--- src/rtl/barerom_loader_if.sv ---
// Byte-stream input and RAM write port of barerom_loader.
// slave: the loader side; master: the byte source / RAM side.
interface barerom_loader_if #(
    parameter int WIDTH = 32,
    parameter int SCALE = 10
);
    logic             in_valid;
    logic [7:0]       in_data;
    logic             in_ready;
    logic             ram_we;
    logic [SCALE-1:0] ram_addr;
    logic [WIDTH-1:0] ram_wdata;

    modport slave (
        input  in_valid, in_data,
        output in_ready, ram_we, ram_addr, ram_wdata
    );

    modport master (
        output in_valid, in_data,
        input  in_ready, ram_we, ram_addr, ram_wdata
    );
endinterface

--- src/rtl/barerom_loader.sv ---
// Loads len little-endian words from a byte stream into a BARERAM write port.
// Define BAREROM_LOADER_CHECKSUM_EN to require a trailing mod-256 checksum byte.
module barerom_loader #(
    parameter int WIDTH = 32,
    parameter int SCALE = 10
) (
    input  logic              clk,
    input  logic              rst,
    input  logic              start,
    input  logic [SCALE:0]    len,
    barerom_loader_if.slave   bus,
    output logic              busy,
    output logic              done,
    output logic              err
);

    localparam int NB = WIDTH / 8;
    localparam int IW = (NB > 1) ? $clog2(NB) : 1;
    localparam logic [IW-1:0]    IDX_LAST = IW'(NB - 1);
    localparam logic [IW-1:0]    IDX_ONE  = IW'(1);
    localparam logic [SCALE-1:0] ADDR_ONE = SCALE'(1);
    localparam logic [SCALE:0]   CNT_ONE  = (SCALE + 1)'(1);

    typedef enum logic [2:0] {IDLE, COLLECT, WRITE, CHECK, FIN} state_t;

    state_t           state_q, state_d;
    logic [SCALE-1:0] addr_q, addr_d;
    logic [SCALE:0]   cnt_q, cnt_d;
    logic [IW-1:0]    idx_q, idx_d;
    logic [WIDTH-1:0] word_q, word_d;
    logic             ram_we_q, ram_we_d;
    logic             in_ready_q, in_ready_d;
    logic             busy_q, busy_d;
    logic             done_q, done_d;
    logic             xfer;
`ifdef BAREROM_LOADER_CHECKSUM_EN
    logic [7:0]       sum_q, sum_d;
    logic             err_q, err_d;
`endif

    assign xfer = bus.in_valid && in_ready_q;

    always_comb begin
        state_d = state_q;
        addr_d  = addr_q;
        cnt_d   = cnt_q;
        idx_d   = idx_q;
        word_d  = word_q;
`ifdef BAREROM_LOADER_CHECKSUM_EN
        sum_d   = sum_q;
        err_d   = err_q;
`endif
        case (state_q)
            IDLE: begin
                if (start) begin
                    cnt_d   = len;
                    addr_d  = '0;
                    idx_d   = '0;
`ifdef BAREROM_LOADER_CHECKSUM_EN
                    sum_d   = '0;
                    err_d   = 1'b0;
`endif
                    state_d = (len == '0) ? FIN : COLLECT;
                end
            end
            COLLECT: begin
                if (xfer) begin
                    word_d[8*idx_q +: 8] = bus.in_data;
`ifdef BAREROM_LOADER_CHECKSUM_EN
                    sum_d = sum_q + bus.in_data;
`endif
                    if (idx_q == IDX_LAST) begin
                        idx_d   = '0;
                        state_d = WRITE;
                    end else begin
                        idx_d = idx_q + IDX_ONE;
                    end
                end
            end
            WRITE: begin
                // The address wrap after a full 2**SCALE-word load is harmless.
                addr_d = addr_q + ADDR_ONE;
                cnt_d  = cnt_q - CNT_ONE;
                if (cnt_q == CNT_ONE) begin
`ifdef BAREROM_LOADER_CHECKSUM_EN
                    state_d = CHECK;
`else
                    state_d = FIN;
`endif
                end else begin
                    state_d = COLLECT;
                end
            end
            CHECK: begin
`ifdef BAREROM_LOADER_CHECKSUM_EN
                if (xfer) begin
                    if ((sum_q + bus.in_data) != 8'd0) err_d = 1'b1;
                    state_d = FIN;
                end
`else
                state_d = FIN;
`endif
            end
            FIN:     state_d = IDLE;
            default: state_d = IDLE;
        endcase

        // Outputs follow the next state so they are valid for the whole state.
        ram_we_d   = (state_d == WRITE);
        in_ready_d = (state_d == COLLECT) || (state_d == CHECK);
        busy_d     = (state_d != IDLE);
        done_d     = (state_d == FIN);
    end

    always_ff @(posedge clk) begin
        if (rst) begin
            state_q    <= IDLE;
            addr_q     <= '0;
            cnt_q      <= '0;
            idx_q      <= '0;
            word_q     <= '0;
            ram_we_q   <= 1'b0;
            in_ready_q <= 1'b0;
            busy_q     <= 1'b0;
            done_q     <= 1'b0;
`ifdef BAREROM_LOADER_CHECKSUM_EN
            sum_q      <= '0;
            err_q      <= 1'b0;
`endif
        end else begin
            state_q    <= state_d;
            addr_q     <= addr_d;
            cnt_q      <= cnt_d;
            idx_q      <= idx_d;
            word_q     <= word_d;
            ram_we_q   <= ram_we_d;
            in_ready_q <= in_ready_d;
            busy_q     <= busy_d;
            done_q     <= done_d;
`ifdef BAREROM_LOADER_CHECKSUM_EN
            sum_q      <= sum_d;
            err_q      <= err_d;
`endif
        end
    end

    assign bus.in_ready  = in_ready_q;
    assign bus.ram_we    = ram_we_q;
    assign bus.ram_addr  = addr_q;
    assign bus.ram_wdata = word_q;
    assign busy          = busy_q;
    assign done          = done_q;
`ifdef BAREROM_LOADER_CHECKSUM_EN
    assign err           = err_q;
`else
    assign err           = 1'b0;
`endif

endmodule

--- src/flat_wrapper.sv ---
// flat-port wrapper written by rule: the top's interface ports become plain ports
module barerom_loader_flat 
#(
    parameter int WIDTH = 32,
    parameter int SCALE = 10
)
  (clk, rst, start, len, busy, done, err, bus_in_valid, bus_in_data, bus_in_ready, bus_ram_we, bus_ram_addr, bus_ram_wdata);
  barerom_loader_if #(.WIDTH(WIDTH), .SCALE(SCALE)) bus_i ();
  input  logic clk;
  input  logic rst;
  input  logic start;
  input  logic [SCALE:0] len;
  output logic busy;
  output logic done;
  output logic err;
  input wire logic [$bits(bus_i.in_valid)-1:0] bus_in_valid;
  input wire logic [$bits(bus_i.in_data)-1:0] bus_in_data;
  output wire logic [$bits(bus_i.in_ready)-1:0] bus_in_ready;
  output wire logic [$bits(bus_i.ram_we)-1:0] bus_ram_we;
  output wire logic [$bits(bus_i.ram_addr)-1:0] bus_ram_addr;
  output wire logic [$bits(bus_i.ram_wdata)-1:0] bus_ram_wdata;
  assign bus_i.in_valid = bus_in_valid;
  assign bus_i.in_data = bus_in_data;
  assign bus_in_ready = bus_i.in_ready;
  assign bus_ram_we = bus_i.ram_we;
  assign bus_ram_addr = bus_i.ram_addr;
  assign bus_ram_wdata = bus_i.ram_wdata;
  barerom_loader #(.WIDTH(WIDTH), .SCALE(SCALE)) u_core (.clk(clk), .rst(rst), .start(start), .len(len), .bus(bus_i), .busy(busy), .done(done), .err(err));
endmodule
--- config.mk ---
export PLATFORM = asap7
export DESIGN_NAME = barerom_loader_flat
export DESIGN_NICKNAME = d
export VERILOG_FILES = /design/src/rtl/barerom_loader_if.sv /design/src/rtl/barerom_loader.sv /design/src/flat_wrapper.sv
export SDC_FILE = /design/constraint.sdc
export NUM_CORES = 1
export LEC_CHECK = 0
export ABC_AREA = 1
export BUFFER_PORTS_ARGS = -buffer_cell BUFx2_ASAP7_75t_R
export CAP_MARGIN = 10
export CORE_MARGIN = 0.5
export CORE_UTILIZATION = 50
export CORNER = WC
export CTS_BUF_LIST = BUFx2_ASAP7_75t_R BUFx4_ASAP7_75t_R BUFx8_ASAP7_75t_R
export DETAILED_ROUTE_END_ITERATION = 8
export PLACE_DENSITY_LB_ADDON = 0.1
export SETUP_SLACK_MARGIN = 15.0
export SLEW_MARGIN = 20
export SYNTH_ARGS = -nofsm -noshare
export SYNTH_HDL_FRONTEND = slang
export SYNTH_SLANG_ARGS = --single-unit
--- constraint.sdc ---
# times in ps, capacitances in fF
create_clock -name clk -period 388 [get_ports clk]
set_input_delay 19.4 -clock clk [delete_from_list [all_inputs] [get_ports clk]]
set_output_delay 19.4 -clock clk [all_outputs]
set_load 0.5 [all_outputs]
==> impl_metrics.csv, run 1 <==
group,metric,value,unit
synth,synth_comb_area_leader,"compound AO/OA/AOI/OAI gates",
global_routing,grt.overflow.total,0,
cells_and_area,area.growth.synth_to_final,30.3,%
synth,yosys.area_share.simple,22.4,%
floorplan,dieArea,111,sq um
placed_design,place_ws,2.19,ps
timing,rsz0062_at_grt,"true",
cells_and_area,drive_above_1_share,45.2,%
routing,ant_nets,0,
cells_and_area,n_fill_cell,509,
timing,finalCritPeriodShare,96.3,%
cells_and_area,num_antenna_cells,0,
routing,drt-initial-drc-count,31,
timing,period_needed,374,ps
cells_and_area,nNetsFinal,520,
cts,clk_latency,95,ps
global_routing,grt_use_total,9.29,%
placed_design,placed_cells,492,
cells_and_area,final_common_cell,"BUFx2",
setup_path,cp_cell_sequence,"INVx4, AND3x4, NAND2x2, INVx2, AND3x4, BUFx6f, BUFx2, AOI211x1",
synth,synthArstFlopShare,0,%
synth,synth_area,45.6,sq um
timing,setup_violations,0,
worst_hold_path,holdCritStartpoint,"len[8]",
routing,routed_wl,864,um
placed_design,place_area,51.5,sq um
setup_path,cpMostUsedCell,"AND3x4",
cells_and_area,final_area,59.4,sq um
setup_path,critPathCaptureType,"flip-flop",
floorplan,ios,70,
timing,skew,9.29,ps
routing,wl_m2,329,um
routing,routed-wl-m4,47,um
routing,vias_per_cell,5.90,
cts,htree_levels,3,
synth,syn_nets,384,
setup_path,critPathTopFamily,"flip-flops",
setup_path,crit_buf_inv,4,
cts,cts_root_buf,"BUFx2",
floorplan,core-area,89.8,sq um
routing,firstDrtPassIters,3,
flow_run,maxCapViolCount,0,
power,p_sw,0.0855,mW
synth,synth_adder_area_share,0,%
placed_design,numPortBuffers,68,
synth,yosys_warnings,1,
setup_path,cpMaxStageDelayCell,"DFFHQNx1",
synth,ys_seq_area_share,37.7,%
setup_path,critPathLaunch,"u_core.bus.in_ready",
cells_and_area,stdcell_count,572,
power,clockPowerShare,30.1,%
power,p_leak,826,nW
routing,dr_total_vias,3375,
power,switching_share,29.5,%
timing,layout_setup_ws,14.5,ps
floorplan,die_y,10.5,um
cells_and_area,final_cell_mix,"BUFx2, INVx1, DFFHQNx1, NOR2x1, NAND2x1",
cts,clk_pin_slew,50,ps
setup_path,arrival,440,ps
setup_path,r2r_start,"u_core.bus.in_ready",
cts,cts_buffers,9,
setup_path,cp-start-kind,"flip-flop",
global_routing,grt_pass1_vias,3210,
power,p_seq_share,51.8,%
power,p_comb_share,18.1,%
floorplan,num_rows,35,
power,power_density,4880,nW/um^2
worst_hold_path,worstHoldPathType,"input port to flip-flop",
synth,avgSynthCellArea,0.126,sq um
synth,ys_ff_latch,59,
routing,wl_per_cell,1.51,um
synth,syn_inst,361,
timing,fmax,2.68,GHz
timing,worst_pin_slew,155,ps
synth,synth.distinct_cells,33,
cells_and_area,post-route-util,66.2,%
global_routing,grt_max_degree,27,
placed_design,place_congestion,0.527,
synth,synthXorXnorAreaFrac,1.76,%
cts,cts.sinks,59,
synth,synthFlopType,"DFFHQNx1",
setup_path,crit_type,"flip-flop to flip-flop",
placed_design,dpl.hpwl,594,um
power,internal_power,0.204,mW
routing,drc,0,
timing,slew_viol_final,0,
cts,clk_path_buf_depth,2,
cts,cts_tree,"built",
setup_path,max_stage_delay,117,ps
run_status,outcome,"finished clean",
power,peakVddDrop,2.15,mV
global_routing,grt_pass1_wl,1.34,mm
setup_path,crit_fanout,8,
timing,relSlewSlack,51.7,%
floorplan,start_util,50.8,%
timing,fin_tns_setup,0,ps
timing,hold_viol,0,
setup_path,critical_path_required,455,ps
synth,synth_compound_area_share,24.6,%
floorplan,die-width,10.5,um
routing,routed-wl-m3,458,um
[routing by layer]
metal / track usage (%) / share of wire [%]
M4: 2.27 / 5.4
M7: 0 / 0
M2: 19.2 / 38
M3: 20.1 / 53
M6: 0 / 0
M5: 3.34 / 3.1
[worst paths after layout]
path,cells after the start,slack [ps],end
worst max-delay path,8,14,u_core.bus.ram_wdata[4]
worst min-delay path,5,3,u_core.cnt_q[8]
worst max register to register,8,14,u_core.bus.ram_wdata[4]
worst min register to register,1,91,u_core.cnt_q[7]
[synthesized netlist by cell type, types with 2 or more instances]
cell type	number	area share, %
NOR2x2	6	1.9
INVx2	4	0.51
BUFx12f	3	1.7
OA211x2	10	2.6
BUFx2	17	2.7
AND2x2	12	2.3
AND3x1	10	1.9
BUFx3	2	0.38
AO21x1	17	3.3
AOI21x1	16	4.1
XOR2x2	5	1.8
AOI221x1	2	0.90
INVx1	72	6.9
NAND3x1	2	0.70
DFFHQNx1	59	38
NAND2x1	26	5.0
AND4x1	2	0.45
NOR2x1	34	6.5
AOI211x1	21	8.1
OR3x1	3	0.58
NOR3x1	3	1.1
NAND2x2	2	0.64
OR4x1	3	0.67
OA21x2	13	2.9
OAI22x1	3	0.96
OAI21x1	5	1.3
BUFx6f	3	0.96
[sequential cells by signal, indices dropped and copies added (netlist names)]
register              count
u_core.cnt_q             11
u_core.bus.ram_we         1
u_core.bus.ram_addr      10
u_core.busy               1
u_core.bus.in_ready       1
u_core.idx_q              2
u_core.done               1
u_core.bus.ram_wdata     32
[kinds of logic (layout without fill, tap and decap cells)]
family / after synthesis / after routing
AO/OA/AOI/OAI: 89 / 89
XOR/XNOR: 5 / 5
other: 1 / 1
AND/OR/NAND/NOR: 105 / 107
buffers and inverters: 102 / 241
flip-flops: 59 / 59
[power by group through the flow]
stage | combinational, mW | sequential [mW] | clock, mW
after detailed placement | 0.0427 | 0.156 | 0
after global placement | 0.0425 | 0.156 | 0
after global routing | 0.0551 | 0.150 | 0.0921
final | 0.0524 | 0.150 | 0.0874
after floorplan | 0.0335 | 0.156 | 0
after CTS | 0.0483 | 0.150 | 0.0885
[tightest hold or removal path: cells and delay by family]
kind | cells | cell delay (ps)
compound gates | 2 | 42
buf+inv | 3 | 62
[stage by stage]
stage          hold slack (ps)  total power, mW
3_3_place_gp              65.4            0.199
5_1_grt                 0.0684            0.298
6_report                  3.12            0.290
2_1_floorplan             34.1            0.189
3_5_place_dp              65.0            0.199
4_1_cts                  0.831            0.287
[area by class of cell]
type                       count  area, sq um  area share [%]
sequential                    59         17.2            28.9
tie                            1       0.0437          0.0736
inverter                      77         3.50            5.89
clock buffer                  10        0.831            1.40
tap                           70         2.04            3.43
timing repair buffer         148         12.3            20.8
clock inverter                 6        0.481           0.810
multi-input combinational    201         23.0            38.7
[what timing repair did]
item,in CTS,in global routing
pin swaps,3,3
endpoints found under the setup margin,20,40
gates cloned,1,4
hold buffers,33,0
hold endpoints to repair,44,0
gates resized for setup,7,39
setup buffers,10,16
(Power assumes the default switching activity.)
==> inputs of run 2 (changes only) <==
--- a/config.mk
+++ b/config.mk
@@ -8,3 +8,3 @@
 export ABC_AREA = 1
-export BUFFER_PORTS_ARGS = -buffer_cell BUFx2_ASAP7_75t_R
+export BUFFER_PORTS_ARGS = -buffer_cell BUFx4_ASAP7_75t_R
 export CAP_MARGIN = 10
--- a/constraint.sdc
+++ b/constraint.sdc
@@ -4,2 +4,2 @@
 set_output_delay 19.4 -clock clk [all_outputs]
-set_load 0.5 [all_outputs]
+set_load 2 [all_outputs]
==> impl_metrics.csv, run 2 (synthesis gave the netlist of run 1 again) <==
group,metric,value,unit
setup_path,ff2ff_setup_slack,7,ps
placed_design,place_congestion,0.537,
routing,drc,0,
global_routing,grt_max_degree,37,
cts,clk_pin_slew,51,ps
timing,finalCritPeriodShare,98.1,%
worst_hold_path,worst_hold_path.endpoint,"u_core.bus.ram_wdata[7]",
floorplan,die-width,10.5,um
timing,layout_setup_ws,7.48,ps
timing,setup_violations,0,
setup_path,crit_fanout,8,
cts,clk_path_buf_depth,2,
setup_path,arrival,447,ps
cts,htree_levels,3,
cells_and_area,drive_above_1_share,44.0,%
global_routing,grt_use_total,9.12,%
cts,cts_tree,"built",
routing,firstDrtPassIters,2,
timing,period_needed,381,ps
global_routing,grt_pass1_vias,3156,
worst_hold_path,worstHoldPathType,"input port to flip-flop",
placed_design,place_ws,3.67,ps
cts,cts.sinks,59,
cts,cts_buffers,9,
global_routing,grt_pass1_wl,1.32,mm
power,peakVddDrop,1.70,mV
routing,drt-initial-drc-count,40,
placed_design,numPortBuffers,68,
routing,wl_per_cell,1.52,um
routing,ant_nets,0,
timing,relSlewSlack,57.0,%
run_status,outcome,"finished clean",
setup_path,cp-start-kind,"flip-flop",
timing,hold_viol,0,
routing,routed_wl,850,um
setup_path,crit_type,"flip-flop to flip-flop",
floorplan,core-area,89.8,sq um
setup_path,reg2reg_depth,8,
cells_and_area,area.growth.synth_to_final,33.5,%
timing,worst_pin_slew,138,ps
cells_and_area,n_fill_cell,486,
power,power_density,4890,nW/um^2
global_routing,grt.overflow.total,0,
setup_path,r2r_start,"u_core.bus.in_ready",
floorplan,dieArea,111,sq um
floorplan,ios,70,
setup_path,timing.rr.end,"u_core.bus.ram_wdata[11]",
timing,fmax,2.63,GHz
timing,rsz0062_at_grt,"true",
floorplan,start_util,50.8,%
power,p_leak,923,nW
timing,skew,9.77,ps
cells_and_area,nNetsFinal,507,
cells_and_area,num_antenna_cells,0,
timing,slew_viol_final,0,
floorplan,die_y,10.5,um
worst_hold_path,holdCritStartpoint,"bus_in_data[7]",
setup_path,critical_path_required,455,ps
power,finalPower,0.298,mW
cells_and_area,final_common_cell,"INVx1",
floorplan,num_rows,35,
cts,cts_root_buf,"BUFx2",
cells_and_area,stdcell_count,559,
cells_and_area,final_cell_mix,"INVx1, BUFx4, DFFHQNx1, BUFx2, NOR2x1",
placed_design,placed_cells,490,
routing,vias_per_cell,5.99,
worst_hold_path,min_path_cells,4,
routing,dr_total_vias,3351,
timing,timing.hold.ws,9.81,ps
setup_path,critPathCaptureType,"flip-flop",
placed_design,dpl.hpwl,577,um
flow_run,maxCapViolCount,0,
cts,clk_latency,94,ps
cells_and_area,largest_register_ffs,32,
[run 2: final cells by class]
class / instances / area, sq um / share of cell area, %
clock buffers: 12 / 1.08 / 1.77
flip-flops and latches: 59 / 17.2 / 28.3
inverters: 77 / 3.50 / 5.75
clock inverters: 4 / 0.292 / 0.479
well taps: 70 / 2.04 / 3.35
repair buffers: 135 / 13.7 / 22.5
multi-input cells: 201 / 23.0 / 37.8
tie cells: 1 / 0.0437 / 0.0719
[run 2: per-layer routing]
layer  vias to the layer above  global-route usage (%)  wire length [um]
M1                        1390                       -                 -
M2                        1770                    19.7               325
M3                         139                    18.5               445
M4                          52                    3.04                52
M5                           0                    3.15                27
M6                           0                       0                 0
M7                           -                       0                 0
[run 2: how the worst max path moves through the flow]
stage,from,endpoint,slack (ps),cells after the start
6_report,u_core.bus.in_ready,u_core.bus.ram_wdata[11],7,8
5_1_grt,u_core.bus.in_ready,u_core.bus.ram_wdata[9],-3,8
4_1_cts,u_core.bus.in_ready,u_core.bus.ram_addr[6],9,8
3_5_place_dp,u_core.bus.in_ready,u_core.bus.ram_addr[6],4,8
3_3_place_gp,u_core.bus.in_ready,u_core.bus.ram_addr[6],9,8
2_1_floorplan,u_core.bus.in_ready,u_core.cnt_q[3],16,7
[run 2: report_power, final]
group / total [mW] / internal [mW] / switching [mW]
sequential: 0.150 / 0.147 / 0.00283
combinational: 0.0577 / 0.0294 / 0.0276
clock: 0.0901 / 0.0369 / 0.0531
[run 2: repair_timing]
| item | CTS | global route |
|---|---|---|
| setup buffers | 6 | 18 |
| cloned | 1 | 4 |
| setup endpoints to repair | 24 | 44 |
| resized for setup | 5 | 43 |
| hold buffers | 21 | 3 |
| hold endpoints to repair | 43 | 3 |
| pin swaps | 2 | 5 |
[run 2: critical path: stages, from the launching register on]
cell	delay (ps)
DFFHQNx1	117
INVx4	21
AND3x4	42
NAND2x2	19
INVx2	19
AND3x4	41
BUFx6f	34
BUFx3	34
AOI211x1	21
[run 2: per-stage QoR]
step                      cell area [sq um]  util (%)  setup TNS [ps]
after floorplan                        45.6         -               0
after global placement                 53.4      59.5               0
after detailed placement               53.4      59.5               0
after CTS                              57.0      63.5               0
after global routing                   60.9      67.8           -4.76
final                                  60.9      67.8               0
==> inputs of run 3 (changes only) <==
SETUP_SLACK_MARGIN = 2.0   (was 15.0)
==> impl_metrics.csv, run 3 (synthesis gave the netlist of run 1 again) <==
group,metric,value,unit
global_routing,top_usage_layer,"M2",
setup_path,cp_cell_sequence,"NAND2x2, AO21x2, NOR2x1, NAND2x1, NOR2x2, AO21x1, NAND2x1, NOR2x1",
power,p_comb_share,17.3,%
power,p_leak,823,nW
power,finalPower,0.299,mW
power,power_density,5150,nW/um^2
power,switching_share,26.0,%
cells_and_area,final_area,58.0,sq um
routing,routed_wl,797,um
placed_design,dpl.hpwl,585,um
routing,wl_per_cell,1.47,um
cells_and_area,largest_register_ffs,32,
setup_path,reg2reg_depth,8,
worst_hold_path,holdCritStartpoint,"bus_in_data[5]",
timing,worst_pin_slew,210,ps
cts,clk_latency,92,ps
floorplan,dieArea,111,sq um
cells_and_area,drive_above_1_share,41.6,%
setup_path,arrival,449,ps
floorplan,die-width,10.5,um
worst_hold_path,worstHoldPathType,"input port to flip-flop",
setup_path,max_stage_delay,117,ps
placed_design,place_congestion,0.531,
setup_path,crit_type,"flip-flop to flip-flop",
setup_path,crit_fanout,5,
cts,clk_pin_slew,47,ps
timing,period_needed,378,ps
setup_path,cp-start-kind,"flip-flop",
floorplan,start_util,50.8,%
cells_and_area,n_fill_cell,509,
timing,slew_viol_final,0,
power,clockPowerShare,32.5,%
global_routing,m4_usage,2.60,%
setup_path,cp_num_cells,8,
setup_path,critPathCaptureType,"flip-flop",
routing,ant_nets,0,
cells_and_area,num_antenna_cells,0,
floorplan,ios,70,
power,p_sw,0.0778,mW
routing,dr_total_vias,3259,
power,p_seq_share,50.2,%
cts,cts.sinks,59,
setup_path,crit_buf_inv,0,
routing,drc,0,
setup_path,cpMaxStageDelayCell,"DFFHQNx1",
global_routing,grt_use_total,8.91,%
global_routing,grtUsagem2,18.8,%
power,internal_power,0.220,mW
setup_path,r2r_start,"u_core.bus.in_ready",
routing,vias_per_cell,5.99,
setup_path,critPathTopFamily,"simple AND/OR/NAND/NOR gates",
cts,cts_buffers,9,
setup_path,ff2ff_setup_slack,10,ps
timing,finalCritPeriodShare,97.3,%
timing,fmax,2.65,GHz
setup_path,timing.rr.end,"u_core.bus.ram_addr[6]",
routing,firstDrtPassIters,3,
global_routing,grt_pass1_wl,1.28,mm
timing,hold_viol,0,
floorplan,num_rows,35,
cells_and_area,final_common_cell,"INVx1",
cells_and_area,area.growth.synth_to_final,27.2,%
cells_and_area,nNetsFinal,493,
timing,relSlewSlack,34.2,%
global_routing,grt_pass1_vias,3129,
timing,setup_violations,0,
floorplan,die_y,10.5,um
routing,drt-initial-drc-count,34,
cts,htree_levels,3,
power,peakVddDrop,1.59,mV
timing,rsz0062_at_grt,"true",
setup_path,critical_path_required,460,ps
worst_hold_path,worst_hold_path.endpoint,"u_core.bus.ram_wdata[29]",
placed_design,numPortBuffers,68,
global_routing,grt_max_degree,37,
timing,skew,8.75,ps
worst_hold_path,min_path_cells,3,
cts,cts_root_buf,"BUFx2",
cells_and_area,final_cell_mix,"INVx1, BUFx4, DFFHQNx1, BUFx2, NOR2x1",
flow_run,maxCapViolCount,0,
global_routing,grt.overflow.total,0,
run_status,outcome,"finished clean",
placed_design,place_area,53.4,sq um
floorplan,core-area,89.8,sq um
cts,clk_path_buf_depth,2,
cts,cts_tree,"built",
global_routing,grt.m3_usage,18.2,%
-- run 3: metrics by stage --
stage | setup TNS (ps) | setup slack [ps] | hold slack, ps | cells | util, %
after floorplan | 0 | 11.9 | 34.1 | 361 | -
after global placement | 0 | 8.37 | 75.0 | 490 | 59.4
after detailed placement | 0 | 1.03 | 75.2 | 490 | 59.4
after CTS | 0 | 5.53 | 0.341 | 526 | 62.9
after global routing | -1.25 | -1.25 | 0.0346 | 544 | 64.6
final | 0 | 10.3 | 9.76 | 544 | 64.6
-- run 3: layout make-up --
class,instances,area (sq um),share of cell area [%]
Tie cell,1,0.0437,0.0754
Tap cell,70,2.04,3.52
Clock inverter,1,0.0729,0.126
Inverter,77,3.48,6.01
Sequential cell,59,17.2,29.7
Timing Repair Buffer,123,11.4,19.7
Clock buffer,14,1.43,2.46
Multi-Input combinational cell,199,22.3,38.5
-- run 3: how the worst max path moves through the flow --
stage                   startpoint                  endpoint  slack, ps
4_1_cts        u_core.bus.in_ready  u_core.bus.ram_wdata[20]          6
3_3_place_gp   u_core.bus.in_ready    u_core.bus.ram_addr[6]          8
2_1_floorplan  u_core.bus.in_ready           u_core.cnt_q[3]         12
5_1_grt        u_core.bus.in_ready    u_core.bus.ram_addr[6]         -1
6_report       u_core.bus.in_ready    u_core.bus.ram_addr[6]         10
3_5_place_dp   u_core.bus.in_ready    u_core.bus.ram_addr[6]          1
-- run 3: power by group through the flow --
stage	Combinational [mW]	Clock [mW]	Sequential [mW]
after floorplan	0.0349	0	0.156
after global placement	0.0471	0	0.156
after global routing	0.0541	0.103	0.150
final	0.0516	0.0973	0.150
after CTS	0.0503	0.0981	0.150
after detailed placement	0.0471	0	0.156
-- run 3: layer usage --
layer	wire [um]	part of all wire, %	vias up
M5	33	4.1	0
M7	0	0	-
M2	321	40	1703
M4	48	6.0	54
M3	394	49	143
M6	0	0	0
M1	-	-	1359
-- run 3: repair_timing --
item	CTS	global route
cloned	0	1
setup buffers	1	13
hold buffers	20	4
setup endpoints to repair	4	24
pin swaps	0	1
gates resized for setup	2	6
hold endpoints to repair	41	4
-- run 3: worst min-delay path, cell delays in order --
cell and delay, ps:
BUFx2 23, BUFx4 38, OA211x2 48
